$ cat src/rtl/fp_div_if.sv
// div_if: port bundle for fp_div.
//   in  : operand1, operand2 (dividend, divisor), valid_in, ready_out
//   out : ready_in, valid_out, result
// Field order inside each packed struct is fixed; fp_div drives "out" as a
// single concatenation in that order.
interface div_if #(
  parameter int EXP_WIDTH  = 8,
  parameter int MANT_WIDTH = 7
);
  localparam int WIDTH = EXP_WIDTH + MANT_WIDTH + 1;

  typedef struct packed {
    logic [WIDTH-1:0] operand1;
    logic [WIDTH-1:0] operand2;
    logic             valid_in;
    logic             ready_out;
  } in_t;

  typedef struct packed {
    logic             ready_in;
    logic             valid_out;
    logic [WIDTH-1:0] result;
  } out_t;

  in_t  in;
  out_t out;

  modport dut (input in, output out);
  modport tb  (output in, input out);
endinterface

$ cat src/rtl/fp_div.sv
// fp_div: floating-point divider, result = operand1 / operand2.
// One operation in flight. Valid/ready handshake on both sides.
// Radix-2 restoring mantissa division, one quotient bit per cycle.
// Fixed latency of MANT_WIDTH+4 cycles from accept to valid_out.
// Ports:
//   CLK   - clock, rising edge
//   nRST  - asynchronous active-low reset
//   divif - div_if.dut bundle (operands, handshakes, result)
// Subnormal inputs and results are flushed to signed zero.
// Rounding is to nearest, ties to even.
module fp_div #(
  parameter int EXP_WIDTH  = 8,
  parameter int MANT_WIDTH = 7
) (
  input logic CLK,
  input logic nRST,
  div_if.dut  divif
);
  localparam int WIDTH = EXP_WIDTH + MANT_WIDTH + 1;
  localparam int QBITS = MANT_WIDTH + 3;  // integer bit, MANT_WIDTH fraction, guard, round
  localparam int EW    = EXP_WIDTH + 2;   // signed exponent working width
  localparam int CW    = $clog2(QBITS + 1);
  localparam logic signed [EW-1:0] BIAS = EW'((1 << (EXP_WIDTH - 1)) - 1);
  localparam logic signed [EW-1:0] EMAX = EW'((1 << EXP_WIDTH) - 1);
  localparam logic [WIDTH-1:0] QNAN =
    {1'b0, {EXP_WIDTH{1'b1}}, 1'b1, {(MANT_WIDTH-1){1'b0}}};

  typedef enum logic [1:0] {IDLE, BUSY, DONE} state_t;

  state_t state, next;

  logic                  s1, s2;
  logic [EXP_WIDTH-1:0]  e1, e2;
  logic [MANT_WIDTH-1:0] m1, m2;
  assign {s1, e1, m1} = divif.in.operand1;
  assign {s2, e2, m2} = divif.in.operand2;

  // Operand classification, evaluated at accept time only.
  logic nan1, nan2, inf1, inf2, zero1, zero2, sgn;
  logic             spec_hit;
  logic [WIDTH-1:0] spec_res;

  always_comb begin
    nan1  = (e1 == '1) && (m1 != '0);
    nan2  = (e2 == '1) && (m2 != '0);
    inf1  = (e1 == '1) && (m1 == '0);
    inf2  = (e2 == '1) && (m2 == '0);
    zero1 = (e1 == '0);  // subnormals count as zero
    zero2 = (e2 == '0);
    sgn   = s1 ^ s2;
    spec_hit = 1'b1;
    spec_res = '0;
    if (nan1 || nan2 || (zero1 && zero2) || (inf1 && inf2))
      spec_res = QNAN;
    else if (inf1 || zero2)
      spec_res = {sgn, {EXP_WIDTH{1'b1}}, {MANT_WIDTH{1'b0}}};
    else if (zero1 || inf2)
      spec_res = {sgn, {(WIDTH-1){1'b0}}};
    else
      spec_hit = 1'b0;
  end

  // Datapath state
  logic                 ready_r, valid_r;
  logic [WIDTH-1:0]     result_r;
  logic [CW-1:0]        cnt;
  logic [MANT_WIDTH+1:0] rem;
  logic [MANT_WIDTH:0]  dvs;
  logic [QBITS-1:0]     quo;
  logic signed [EW-1:0] exp_r;
  logic                 sign_r, special_r;
  logic [WIDTH-1:0]     spec_r;

  logic accept, last;
  assign accept = (state == IDLE) && divif.in.valid_in && ready_r;
  assign last   = (cnt == CW'(QBITS));

  // One restoring step
  logic                  ge;
  logic [MANT_WIDTH+1:0] diff;
  assign ge   = rem >= {1'b0, dvs};
  assign diff = ge ? rem - {1'b0, dvs} : rem;

  // Normalise + round, consumed on the final BUSY cycle
  logic [QBITS-1:0]      norm;
  logic [MANT_WIDTH:0]   sig;
  logic [MANT_WIDTH+1:0] sum;
  logic                  guard, sticky, rnd_up;
  logic signed [EW-1:0]  exp_n, exp_f;
  logic [WIDTH-1:0]      rounded;

  always_comb begin
    // Quotient lies in (0.5, 2); below 1 costs one exponent step.
    norm   = quo[QBITS-1] ? quo : {quo[QBITS-2:0], 1'b0};
    exp_n  = quo[QBITS-1] ? exp_r : exp_r - EW'(1);
    sig    = norm[QBITS-1:2];
    guard  = norm[1];
    sticky = (quo[QBITS-1] & quo[0]) | (rem != '0);
    rnd_up = guard & (sticky | sig[0]);
    sum    = {1'b0, sig} + {{(MANT_WIDTH+1){1'b0}}, rnd_up};
    // A carry out leaves the fraction all zero, so only the exponent moves.
    exp_f  = exp_n + $signed({{(EW-1){1'b0}}, sum[MANT_WIDTH+1]});
    if (exp_f >= EMAX)
      rounded = {sign_r, {EXP_WIDTH{1'b1}}, {MANT_WIDTH{1'b0}}};
    else if (exp_f <= $signed(EW'(0)))
      rounded = {sign_r, {(WIDTH-1){1'b0}}};
    else
      rounded = {sign_r, exp_f[EXP_WIDTH-1:0], sum[MANT_WIDTH-1:0]};
  end

  // FSM
  always_ff @(posedge CLK or negedge nRST) begin
    if (!nRST) state <= IDLE;
    else       state <= next;
  end

  always_comb begin
    next = state;
    case (state)
      IDLE:    if (accept) next = BUSY;
      BUSY:    if (last) next = DONE;
      DONE:    if (divif.in.ready_out) next = IDLE;
      default: next = IDLE;
    endcase
  end

  always_ff @(posedge CLK or negedge nRST) begin
    if (!nRST) begin
      ready_r   <= 1'b0;
      valid_r   <= 1'b0;
      result_r  <= '0;
      cnt       <= '0;
      rem       <= '0;
      dvs       <= '0;
      quo       <= '0;
      exp_r     <= '0;
      sign_r    <= 1'b0;
      special_r <= 1'b0;
      spec_r    <= '0;
    end else begin
      ready_r <= (next == IDLE);
      valid_r <= (next == DONE);
      if (accept) begin
        rem       <= {1'b0, 1'b1, m1};
        dvs       <= {1'b1, m2};
        quo       <= '0;
        cnt       <= '0;
        exp_r     <= $signed({2'b00, e1}) - $signed({2'b00, e2}) + BIAS;
        sign_r    <= sgn;
        special_r <= spec_hit;
        spec_r    <= spec_res;
      end else if (state == BUSY) begin
        if (last) begin
          result_r <= special_r ? spec_r : rounded;
        end else begin
          quo <= {quo[QBITS-2:0], ge};
          rem <= {diff[MANT_WIDTH:0], 1'b0};
          cnt <= cnt + CW'(1);
        end
      end
    end
  end

  assign divif.out = {ready_r, valid_r, result_r};

endmodule

$ cat src/flat_wrapper.sv
// flat-port wrapper written by rule: the top's interface ports become plain ports
module fp_div_flat 
#(
  parameter int EXP_WIDTH  = 8,
  parameter int MANT_WIDTH = 7
)
  (CLK, nRST, divif_in, divif_out);
  div_if #(.EXP_WIDTH(EXP_WIDTH), .MANT_WIDTH(MANT_WIDTH)) divif_i ();
  input logic CLK;
  input logic nRST;
  input wire logic [$bits(divif_i.in)-1:0] divif_in;
  output wire logic [$bits(divif_i.out)-1:0] divif_out;
  assign divif_i.in = divif_in;
  assign divif_out = divif_i.out;
  fp_div #(.EXP_WIDTH(EXP_WIDTH), .MANT_WIDTH(MANT_WIDTH)) u_core (.CLK(CLK), .nRST(nRST), .divif(divif_i));
endmodule
$ cat config.mk
export PLATFORM = ihp-sg13g2
export DESIGN_NAME = fp_div_flat
export DESIGN_NICKNAME = d
export VERILOG_FILES = /design/src/rtl/fp_div_if.sv /design/src/rtl/fp_div.sv /design/src/flat_wrapper.sv
export SDC_FILE = /design/constraint.sdc
export NUM_CORES = 1
export LEC_CHECK = 0
export ABC_CLOCK_PERIOD_IN_PS = 2270
export BUFFER_PORTS_ARGS = -buffer_cell sg13g2_buf_2
export CELL_PAD_IN_SITES_DETAIL_PLACEMENT = 0
export CELL_PAD_IN_SITES_GLOBAL_PLACEMENT = 2
export CORE_MARGIN = 20
export CORE_UTILIZATION = 39
export DETAILED_ROUTE_END_ITERATION = 7
export GPL_TIMING_DRIVEN = 0
export HOLD_SLACK_MARGIN = 0.1
export PLACE_DENSITY = 0.92
export SYNTH_ARGS = -nofsm -noshare
export SYNTH_HDL_FRONTEND = slang
export SYNTH_SLANG_ARGS = --single-unit
$ cat constraint.sdc
create_clock -name CLK -period 2.27 [get_ports CLK]
set_clock_uncertainty 0.05 [all_clocks]
set_input_delay 0.227 -clock CLK [delete_from_list [all_inputs] [get_ports CLK]]
set_output_delay 0.227 -clock CLK [all_outputs]
set_load 0.02 [all_outputs]
== Word-level counts from Yosys, hierarchy flattened ==
Cells that the tools add are included.

* Reduce and logical (&&, ||, !) cells: 25
* Order comparisons: 3
* Mux-type cells: 25
* Eq/ne operators: 7
* $add $sub $neg: 7
* Bitwise gates (word level): 6

{| class="wikitable"
|+ Operators by type and width
! cell !! count
|-
| $mux 16 || 4
|-
| $mux 10 || 5
|-
| $mux 15 || 2
|-
| $mux 9 || 3
|-
| $eq 8x8->1 const B || 2
|-
| $logic_not 8->1 || 2
|-
| $logic_not 7->1 || 2
|-
| $reduce_bool 7->1 || 2
|-
| $mux 4 || 3
|-
| $add 10x2->10 || 1
|-
| $add 10x8->10 const B || 1
|-
| $ge 10x9->1 const B || 1
|-
| $le 10x1->1 const B || 1
|-
| $sub 10x2->10 const B || 1
|-
| $add 8x1->9 || 1
|-
| $ge 9x8->1 || 1
|-
| $reduce_bool 9->1 || 1
|-
| $sub 8x8->9 || 1
|-
| $logic_and 1x1->1 || 8
|-
| $mux 8 || 1
|-
| $sub 8x8->8 || 1
|-
| $mux 2 || 3
|-
| $pmux 2 s3 || 1
|-
| $logic_or 1x1->1 || 5
|-
| other kinds (14) || 20
|}

* Word-level logic and storage cells: 85
* Register bits after elaboration: 79
* Output and inout port bits: 18
* Input bits: 36

== Depth between registers and ports, before layout ==
Gate-level depths: netlist of run 1.

* Word-level depth: 10
* Gate-level depth with buffers: 13

== Worst setup path after synthesis of run 1 ==
OpenSTA, ideal clock, no wires.

* Path kind: register to register
* Start point: reg u_core.quo[7]
* End point: reg u_core.result_r[4]
* Cell stages (with the launch flop): 12
* Setup slack: 0.480 ns
* Data required time: 2.093 ns
* Buffers on the path: 2
* Arrival: 1.613 ns
* Clock period less this slack: 1.790 ns
* Path through: dfrbpq_1 > buf_8 > and4_1 > nand4_1 > nor3_2 > mux2_1 > xor2_1 > nor3_2 > nor2b_2 > nand2b_2 > buf_8 > o21ai_1

* Longest elaborated chain between the ends: 7
* Elaborated cells on any way between the ends: 8
* Classes of those cells: 2 x add/sub; 2 x order compare; 4 x mux

{| class="wikitable"
|+ Ends and longest elaborated chain
! item !! RTL line !! source
|-
| start, declared || fp_div.sv:69 || <nowiki>logic [QBITS-1:0] quo;</nowiki>
|-
| start signal, assigned || fp_div.sv:156 || <nowiki>quo <= {quo[QBITS-2:0], ge};</nowiki>
|-
| $mux 10 (*) || fp_div.sv:94 || <nowiki>norm = quo[QBITS-1] ? quo : {quo[QBITS-2:0], 1'b0};</nowiki>
|-
| $add 8x1->9 (*) || fp_div.sv:100 || <nowiki>sum = {1'b0, sig} + {{(MANT_WIDTH+1){1'b0}}, rnd_up};</nowiki>
|-
| $add 10x2->10 (*) || fp_div.sv:102 || <nowiki>exp_f = exp_n + $signed({{(EW-1){1'b0}}, sum[MANT_WIDTH+1]});</nowiki>
|-
| $le 10x1->1 || fp_div.sv:105 || <nowiki>else if (exp_f <= $signed(EW'(0)))</nowiki>
|-
| $mux 15 || fp_div.sv:105 ||
|-
| $mux 15 (*) || fp_div.sv:103 || <nowiki>if (exp_f >= EMAX)</nowiki>
|-
| $mux 16 (*) || fp_div.sv:154 || <nowiki>result_r <= special_r ? spec_r : rounded;</nowiki>
|-
| end signal, assigned || fp_div.sv:154 ||
|-
| end, declared || fp_div.sv:65 || <nowiki>logic [WIDTH-1:0] result_r;</nowiki>
|}

Every way passes the cells marked *; elsewhere a longest branch is shown, timed or not.
A chain may end at the register's enable or synchronous reset.

== Worst setup path in the final report of run 1 ==
* Start point: reg u_core.quo[0]
* End point: reg u_core.result_r[5]

* Longest elaborated chain between the ends: 10
* Elaborated cells on any way between the ends: 12
* Classes of those cells: 2 x add/sub; 2 x order compare; 4 x mux; 4 x bitwise

{| class="wikitable"
|+ Ends and longest elaborated chain
! item !! RTL line !! source
|-
| $and 1x1->1 || fp_div.sv:98 || <nowiki>sticky = (quo[QBITS-1] & quo[0]) | (rem != '0);</nowiki>
|-
| $or 1x1->1 || fp_div.sv:98 ||
|-
| $or 1x1->1 || fp_div.sv:99 || <nowiki>rnd_up = guard & (sticky | sig[0]);</nowiki>
|-
| $and 1x1->1 (*) || fp_div.sv:99 ||
|-
| $add 8x1->9 (*) || fp_div.sv:100 ||
|-
| $add 10x2->10 || fp_div.sv:102 ||
|-
| $le 10x1->1 || fp_div.sv:105 ||
|-
| $mux 15 || fp_div.sv:105 ||
|-
| $mux 15 (*) || fp_div.sv:103 ||
|-
| $mux 16 (*) || fp_div.sv:154 ||
|}

Marked as above.

==> summary.txt, run 1 <==
Global routing
  – GRT Total Usage: 7.07%
  – Maximum number of pins on one net before global-route repair: 17
  – Grt total ovfl: 0
  – Vias in the first global route: 4215
  – First-pass GRT wire length: 27200 um
  – Initial antenna violation count: 0

Critical path
  – CP Max Fanout: 8
  – Critical path capture point type: flip-flop
  – CP arrival: 2.19 ns
  – Worst Path Required: 2.38 ns
  – Startpoint types: flip-flop
  – Critical path type: reg -> reg

STA
  – Final setup fails: 0
  – Period Utilization, post-route: 91.8%
  – Worst-Margin Slew: 0.269 ns
  – FMAX: 480 MHz
  – Max-fanout violation count: 1
  – Final hold violation count: 0
  – RSZ-0062 raised after global routing: false
  – Min cycle time layout: 2.08 ns
  – Slew Viols, Final: 0
  – Worst slew margin: 89.3%
  – Worst hold slack: 0.161 ns

Pwr
  – Leak: 0.701 uW
  – Peak VDD IR: 0.0116 V
  – Pwr Density: 642 mW/mm^2
  – P_int: 4340 uW
  – Switch Pwr: 1910 uW
  – Switching Fraction: 30.6%
  – Combinational power share: 36.7%
  – Power share of the clock group: 24.4%
  – Reg power frac: 38.9%

Run status
  – Run status: complete, but fails checks
  – Failing checks: max-fanout violations

Synth
  – Post-synthesis cell area: 0.00800 sq mm
  – #FFs+latches synth: 65
  – Syn Nets: 583
  – Post-synthesis sequential area ratio: 39.8%
  – Synth Warn #: 1
  – Post-synthesis instance total: 547
  – Mean Syn Cell Area: 14.6 sq um
  – Library cells used by synthesis: 39

Cells and area
  – Proportion of layout cells with a drive suffix above 1: 13.8%
  – Final Util: 48.7%
  – Area growth syn-to-layout: 21.8%
  – Final Instance Area: 0.00974 sq mm
  – Commonest non-fill, non-tap cell in the layout: dfrbpq_1
  – Total Nets Final: 696
  – Most frequent cells in the layout: 65 x dfrbpq_1, 63 x buf_1, 63 x o21ai_1
  – Ant diodes: 0

Clocking
  – Clock transition at path regs: 0.03 ns
  – CTS tree: done
  – Clock Latency Late Sink: 0.29 ns
  – CTS Root Cell: buf_8
  – CTS Sinks: 65
  – Maximum buffer depth of the clock tree: 2
  – Num CTS Buffers: 17
  – CTS H-Tree Depth: 4

Floorplanning
  – Die Span X: 183 um
  – Tap cell count: 0
  – Initial Util: 40.0%
  – Die footprint: 0.0336 sq mm
  – Rows: 37
  – Core ar.: 0.0200 sq mm
  – Io pins: 54
  – Die H: 183 um

Detailed routing
  – Pre-antenna DRT Iters: 4
  – # DRC: 0
  – DR iter-0 viols: 146
  – WL per Instance: 25.3 um
  – Vias: 4150
  – ANT nets after route: 0
  – Total Wirelength: 17000 um
  – DR vias/cell: 6.17

Min path
  – Worst Hold Class: in -> reg

Run
  – Max Cap Viol: 0

Placement
  – IO buf count: 47
  – DPL Wire Length: 13300 um
  – GPL Wtd Cong: 0.513
  – Post-place instance area: 0.00863 sq mm
-- cells by family (layout without fill, tap and decap cells) --
family / Yosys count / count (layout) / synth area share (%)
AO/OA/AOI/OAI: 127 / 127 / 15.9
XOR/XNOR: 43 / 43 / 7.80
flip-flops: 65 / 65 / 39.8
buffers and inverters: 82 / 208 / 8.71
multiplexers: 12 / 12 / 2.99
AND/OR/NAND/NOR: 218 / 218 / 24.7
-- layout make-up --
type	count	area, sq um
plain buffers	47	506
clock buffers	17	749
clock inverters	15	81.6
fillers	1195	10300
inverters	35	191
multi-input cells	400	4120
flip-flops and latches	65	3180
repair buffers	94	909
-- registers in the layout, summed over array words and instances (netlist names), 2 cells and up --
register,count
u_core.quo,10
u_core.cnt,4
u_core.result_r,16
u_core.rem,9
u_core.dvs,8
u_core.spec_r,3
u_core.state,2
u_core.exp_r,10
-- cell usage after synthesis --
cell type	instances	area, sq um
mux2_1	10	181
or3_1	6	76.2
nor3_2	2	32.7
buf_2	2	18.1
buf_8	9	212
nand4_1	12	131
buf_1	34	247
nor2_1	33	240
or4_1	1	14.5
mux2_2	1	20.0
and3_2	1	12.7
nand3_1	29	263
mux4_1	1	38.1
dfrbpq_1	65	3180
a22oi_1	15	163
o21ai_1	63	572
nand3b_1	2	25.4
xor2_1	22	319
nor2b_1	11	99.8
nand2_1	51	370
and4_1	5	72.6
a21oi_2	1	14.5
and4_2	1	16.3
nor3_1	13	118
nor2b_2	1	12.7
or2_2	3	32.7
nand2b_2	2	29.0
inv_1	35	191
and3_1	1	12.7
xnor2_1	21	305
nor4_1	12	131
and2_1	13	118
a21o_1	7	88.9
a21o_2	1	14.5
buf_4	2	29.0
or2_1	4	36.3
nand2b_1	15	136
a221oi_1	11	160
a21oi_1	29	263
-- routing by layer --
| metal | wire length [um] | global-route usage (%) | vias to the layer above |
|---|---|---|---|
| Metal1 | - | - | 2184 |
| Metal2 | 8940 | 17.8 | 1920 |
| Metal3 | 7900 | 11.3 | 46 |
| Metal4 | 205 | 0 | 0 |
| Metal5 | 0 | 0 | - |
-- power groups by stage --
stage	combinational, uW	sequential, uW	clock [uW]
CTS	2300	2440	1540
detailed placement	2270	2450	0
global route	2560	2470	1590
finish	2290	2430	1520
floorplan	1670	2440	0
global placement	2160	2440	0
-- repair_timing --
action / in CTS / in global routing
endpoints found under the setup margin: 7 / 7
pin swaps: 1 / 1
resized for setup: 0 / 2
cloned: 0 / 0
hold buffers: 15 / 0
hold endpoints to repair: 15 / 0
setup buffers: 2 / 2
-- metrics by stage --
step	worst slack, ns	instances	power [uW]	TNS (ns)
5_1_grt	0.0657	673	6620	0
6_report	0.186	673	6250	0
4_1_cts	0.0101	671	6280	0
3_5_place_dp	-0.0929	622	4720	-0.501
2_1_floorplan	0.480	547	4110	0
3_3_place_gp	0.240	594	4600	0
-- worst max-delay path: stages (launching register included) --
cell and delay [ns]:
dfrbpq_1 0.19, buf_8 0.08, buf_2 0.11, mux2_2 0.13, nand4_1 0.08, buf_2 0.11
nor3_2 0.13, buf_1 0.13, buf_1 0.11, and2_1 0.11, a21oi_1 0.07, xnor2_1 0.15
a21o_2 0.18, nand2b_2 0.12, buf_8 0.09, o21ai_1 0.10
-- final timing paths --
check | from | slack (ns) | cells after the start | endpoint
worst max-delay path | u_core.quo[0] | 0.19 | 15 | u_core.result_r[5]
worst min-delay path | divif_in[15] | 0.16 | 3 | u_core.exp_r[7]
worst max register to register | u_core.quo[0] | 0.19 | 15 | u_core.result_r[5]
worst min register to register | u_core.result_r[0] | 0.23 | 2 | u_core.result_r[0]
max in group asynchronous | nRST | 1.29 | 4 | u_core.dvs[6]
min in group asynchronous | nRST | 0.30 | 2 | u_core.quo[9]
Power figures use the tool's default switching activity.
==> run 2, diff against run 1 <==
--- a/config.mk
+++ b/config.mk
@@ -6,15 +6,14 @@
 export NUM_CORES = 1
 export LEC_CHECK = 0
 export ABC_CLOCK_PERIOD_IN_PS = 2270
-export BUFFER_PORTS_ARGS = -buffer_cell sg13g2_buf_2
 export CELL_PAD_IN_SITES_DETAIL_PLACEMENT = 0
 export CELL_PAD_IN_SITES_GLOBAL_PLACEMENT = 2
 export CORE_MARGIN = 20
-export CORE_UTILIZATION = 39
+export CORE_UTILIZATION = 40
 export DETAILED_ROUTE_END_ITERATION = 7
-export GPL_TIMING_DRIVEN = 0
+export DONT_BUFFER_PORTS = 1
 export HOLD_SLACK_MARGIN = 0.1
-export PLACE_DENSITY = 0.92
+export PLACE_DENSITY = 0.89
 export SYNTH_ARGS = -nofsm -noshare
 export SYNTH_HDL_FRONTEND = slang
 export SYNTH_SLANG_ARGS = --single-unit
==> summary.txt, run 2 (synthesized netlist as in run 1, its figures left out) <==
Clocking
  – Maximum buffer depth of the clock tree: 2
  – CTS Root Cell: buf_8
  – Hold buffer count at CTS: 26
  – CTS tree: done
  – Setup bufs post-CTS: 0
  – Num CTS Buffers: 17
  – Resized cells post-CTS: 0
  – Clock Latency Late Sink: 0.29 ns
  – CTS H-Tree Depth: 4
  – CTS Sinks: 65
  – Clock transition at path regs: 0.03 ns

STA
  – Period Utilization, post-route: 86.1%
  – Final hold violation count: 0
  – Slew Viols, Final: 0
  – Max-fanout violation count: 1
  – Worst hold slack: 0.118 ns
  – Worst slew margin: 83.2%
  – Setup TNS: 0 ns
  – Worst-Margin Slew: 0.421 ns
  – Final setup fails: 0
  – FMAX: 511 MHz
  – Min cycle time layout: 1.96 ns
  – Final setup margin: 0.315 ns
  – RSZ-0062 raised after global routing: false

Critical path
  – Critical path capture point type: flip-flop
  – Worst reg2reg setup slack: 0.31 ns
  – Max stage delay on crit path: 0.26 ns
  – Startpoint types: flip-flop
  – Slowest CP cell: dfrbpq_1
  – Reg-to-reg startpoint: u_core.quo[9]
  – Cell Chain, Critical Path: mux2_2 -> nand4_1 -> nor3_2 -> buf_1 -> and2_1 -> a21oi_1 -> xnor2_1 -> a21o_2 -> nand2b_2 -> o21ai_1
  – CP arrival: 2.07 ns
  – Origin of the worst setup path: u_core.quo[9]
  – Crit path capture: u_core.result_r[5]
  – Critical path type: reg -> reg
  – Worst Path Required: 2.38 ns
  – CP Max Fanout: 8
  – FF-to-FF End: u_core.result_r[5]
  – R2R cell count: 10

Detailed routing
  – WL per Instance: 26.0 um
  – Vias: 3814
  – Total Wirelength: 15400 um
  – DR vias/cell: 6.45
  – Pre-antenna DRT Iters: 4
  – DR iter-0 viols: 197
  – ANT nets after route: 0
  – # DRC: 0

Placement
  – DPL Wire Length: 11200 um
  – Pre-CTS WS: 0.317 ns
  – IO buf count: 0
  – Dpl cells: 523
  – GPL Wtd Cong: 0.511

Pwr
  – Leak: 0.688 uW
  – Pwr Density: 656 mW/mm^2
  – Peak VDD IR: 0.0109 V

Global routing
  – Vias in the first global route: 3825
  – Grt total ovfl: 0
  – Initial antenna violation count: 0
  – First-pass GRT wire length: 23900 um
  – Maximum number of pins on one net before global-route repair: 52
  – GRT Total Usage: 6.22%

Min path
  – Worst Hold Class: in -> reg

Cells and area
  – Most frequent cells in the layout: 65 x dfrbpq_1, 63 x o21ai_1, 51 x nand2_1
  – Final Non-Filler Cells: 591
  – Area growth syn-to-layout: 12.5%
  – Proportion of layout cells with a drive suffix above 1: 5.41%
  – Ant diodes: 0
  – Final Util: 46.9%
  – Commonest non-fill, non-tap cell in the layout: dfrbpq_1
  – Max FFs per register: 16
  – Total Nets Final: 614
  – Reg with most FFs: u_core.result_r
  – Largest regs: u_core.result_r: 16 flops, u_core.exp_r: 10 flops, u_core.quo: 10 flops

Floorplanning
  – Io pins: 54
  – Die H: 181 um
  – Tap cell count: 0
  – Die Span X: 181 um
  – Rows: 36
  – Core ar.: 0.0192 sq mm
  – Die footprint: 0.0329 sq mm
  – Initial Util: 41.7%

Run status
  – Run status: complete, but fails checks
  – Failing checks: max-fanout violations

Run
  – Max Cap Viol: 0
## run 2: cell types whose count changed in the layout (fill, tap and decap cells not counted)
cell,delta
buf_4,-2
buf_2,-50
buf_8,-9
dlygate4sd3_1,+12
buf_1,-33
## run 2: power breakdown
part           switching [uW]  internal, uW  total (uW)
combinational             955           841        1800
clock                     429          1070        1500
sequential                389          2220        2610
total                    1770          4140        5910
## run 2: worst min path at each step
stage,startpoint,end,slack (ns),cells after the start
global placement,u_core.sign_r,u_core.sign_r,0.22,2
floorplan,u_core.sign_r,u_core.sign_r,0.21,2
global route,divif_in[29],u_core.exp_r[5],0.11,3
CTS,divif_in[33],u_core.sign_r,0.11,2
finish,divif_in[30],u_core.exp_r[5],0.12,3
detailed placement,u_core.sign_r,u_core.sign_r,0.23,2
## run 2: routing by layer
layer	vias to the layer above	wire (um)	track usage [%]
Metal1	2008	-	-
Metal2	1769	7900	14.7
Metal3	37	7280	10.6
Metal4	0	185	0
Metal5	-	0	0
## run 2: area by class of cell
cell class              count  area (sq um)
clock inverters            15          81.6
multi-input cells         400          4120
repair buffers             59           677
inverters                  35           191
flip-flops and latches     65          3180
clock buffers              17           749
fillers                  1166         10200
## run 2: critical path, delay by kind of cell, from the launching register on
| family | cells | cell delay, ns |
|---|---|---|
| multiplexers | 1 | 0.16 |
| flip-flops | 1 | 0.26 |
| AND/OR/NAND/NOR | 4 | 0.69 |
| XOR/XNOR | 1 | 0.13 |
| AO/OA/AOI/OAI | 3 | 0.37 |
| buffers and inverters | 1 | 0.17 |
## run 2: metrics by stage
stage | total power, uW | area [sq um]
floorplan | 4110 | 8000
global placement | 4310 | 7660
detailed placement | 4350 | 7660
CTS | 5940 | 8920
global route | 6250 | 9000
finish | 5910 | 9000
==> run 3, diff against run 2 <==
--- a/config.mk
+++ b/config.mk
@@ -13,7 +13,7 @@
 export DETAILED_ROUTE_END_ITERATION = 7
 export DONT_BUFFER_PORTS = 1
 export HOLD_SLACK_MARGIN = 0.1
-export PLACE_DENSITY = 0.89
+export PLACE_DENSITY = 0.88
 export SYNTH_ARGS = -nofsm -noshare
 export SYNTH_HDL_FRONTEND = slang
 export SYNTH_SLANG_ARGS = --single-unit
==> summary.txt, run 3 (synthesized netlist as in run 1, its figures left out) <==
STA
  – Slew Viols, Final: 0
  – Worst slew margin: 85.2%
  – Worst hold slack: 0.111 ns
  – Min cycle time layout: 2.08 ns
  – Max-fanout violation count: 1
  – Final setup margin: 0.195 ns
  – Final hold violation count: 0
  – Final setup fails: 0
  – RSZ-0062 raised after global routing: false
  – Setup TNS: 0 ns
  – Worst-Margin Slew: 0.372 ns
  – FMAX: 482 MHz
  – Period Utilization, post-route: 91.4%

Critical path
  – CP arrival: 2.19 ns
  – Max stage delay on crit path: 0.26 ns
  – Crit path depth: 9
  – Most frequent CP cell: nor3_2
  – Cell Chain, Critical Path: and4_1 -> nand4_1 -> nor3_2 -> mux2_1 -> xor2_1 -> nor3_2 -> nor2b_2 -> nand2b_2 -> o21ai_1
  – Critical path capture point type: flip-flop
  – CP top delay family: simple AND/OR/NAND/NOR gates
  – CP Max Fanout: 7
  – Worst path buffer plus inverter count: 0
  – Critical path type: reg -> reg
  – Worst Path Required: 2.38 ns
  – Slowest CP cell: nor3_2
  – R2R cell count: 9
  – Startpoint types: flip-flop

Cells and area
  – Proportion of layout cells with a drive suffix above 1: 5.25%
  – Final Util: 46.8%
  – FILL cells: 1146
  – Final Instance Area: 0.00898 sq mm
  – Reg with most FFs: u_core.result_r
  – Area growth syn-to-layout: 12.3%
  – Reg area: 0.00318 sq mm
  – Total Nets Final: 614
  – Ant diodes: 0
  – Commonest non-fill, non-tap cell in the layout: dfrbpq_1
  – Max FFs per register: 16
  – Area of the multi-input gates: 0.00412 sq mm
  – Most frequent cells in the layout: 65 x dfrbpq_1, 63 x o21ai_1, 51 x nand2_1
  – Largest regs: u_core.result_r: 16 flops, u_core.exp_r: 10 flops, u_core.quo: 10 flops

Global routing
  – Grt total ovfl: 0
  – Vias in the first global route: 3907
  – Maximum number of pins on one net before global-route repair: 33
  – Metal2 Track Usage GR: 15.4%
  – Global-route track usage on Metal3: 10.7%
  – Initial antenna violation count: 0
  – GRT Metal4 Usage: 0%
  – First-pass GRT wire length: 24600 um
  – GRT Total Usage: 6.39%
  – Busiest grt layer: Metal2

Floorplanning
  – Core ar.: 0.0192 sq mm
  – Initial Util: 41.7%
  – Die footprint: 0.0329 sq mm
  – Tap cell count: 0
  – Io pins: 54
  – Rows: 36
  – Die Span X: 181 um
  – Die H: 181 um

Run status
  – Failing checks: max-fanout violations
  – Run status: complete, but fails checks

Clocking
  – CTS tree: done
  – CTS H-Tree Depth: 4
  – Setup bufs post-CTS: 0
  – CTS Root Cell: buf_8
  – Num CTS Buffers: 17
  – Clock transition at path regs: 0.03 ns
  – Maximum buffer depth of the clock tree: 2
  – CTS Sinks: 65
  – Clock Latency Late Sink: 0.29 ns
  – Hold buffer count at CTS: 25
  – Resized cells post-CTS: 0

Min path
  – Worst Hold Class: in -> reg
  – Worst Hold Path Cells: 3

Pwr
  – Peak VDD IR: 0.0103 V
  – P_int: 4130 uW
  – Switching Fraction: 30.4%
  – Pwr Density: 660 mW/mm^2
  – Combinational power share: 30.3%
  – Reg power frac: 44.0%
  – Leak: 0.690 uW
  – Power share of the clock group: 25.7%
  – Switch Pwr: 1800 uW

Placement
  – GPL Wtd Cong: 0.511
  – Post-place instance area: 0.00767 sq mm
  – Pre-CTS WS: 0.225 ns
  – DPL Wire Length: 11200 um
  – IO buf count: 0

Detailed routing
  – DR vias/cell: 6.52
  – Vias: 3856
  – WL per Instance: 26.3 um
  – Total Wirelength: 15600 um
  – # DRC: 0
  – Pre-antenna DRT Iters: 4
  – DR iter-0 viols: 240
  – ANT nets after route: 0

Run
  – Max Cap Viol: 0
[run 3: cell count changes in the layout (fill, tap and decap cells not counted), sizes merged]
cell / previous run / this run
dlygate4sd3: 27 / 25
buf: 49 / 51
[run 3: per-layer routing]
metal,vias up,share of wire (%),wire length (um)
Metal1,2006,-,-
Metal4,0,2.6,399
Metal5,-,0,0
Metal3,61,47,7320
Metal2,1789,50,7850
[run 3: tightest hold or removal path, delay by kind of cell]
family	cells	cell delay (ns)
xor+xnor	2	0.14
compound gates	1	0.05
[run 3: layout make-up]
type,count,share of cell area (%)
clock inverters,15,0.909
clock buffers,17,8.34
multi-input cells,400,45.9
flip-flops and latches,65,35.5
inverters,35,2.12
repair buffers,59,7.31
[run 3: power by group through the flow]
stage | Clock, uW | Sequential, uW | Combinational (uW)
3_3_place_gp | 0 | 2610 | 1690
6_report | 1520 | 2610 | 1800
3_5_place_dp | 0 | 2630 | 1720
2_1_floorplan | 0 | 2440 | 1670
5_1_grt | 1590 | 2670 | 2020
4_1_cts | 1540 | 2620 | 1790
[run 3: through the flow]
stage               cells  power (uW)
detailed placement    524        4350
finish                591        5930
CTS                   581        5950
floorplan             547        4110
global route          591        6280
global placement      524        4310
[run 3: final timing paths]
kind                            slack (ns)          start                 end
worst max-delay path                  0.19  u_core.quo[5]  u_core.result_r[4]
worst min-delay path                  0.11   divif_in[15]     u_core.exp_r[6]
worst max register to register        0.19  u_core.quo[5]  u_core.result_r[4]
worst min register to register        0.23  u_core.sign_r       u_core.sign_r
max in group asynchronous             1.10           nRST  u_core.result_r[6]
min in group asynchronous             0.42           nRST     u_core.exp_r[9]
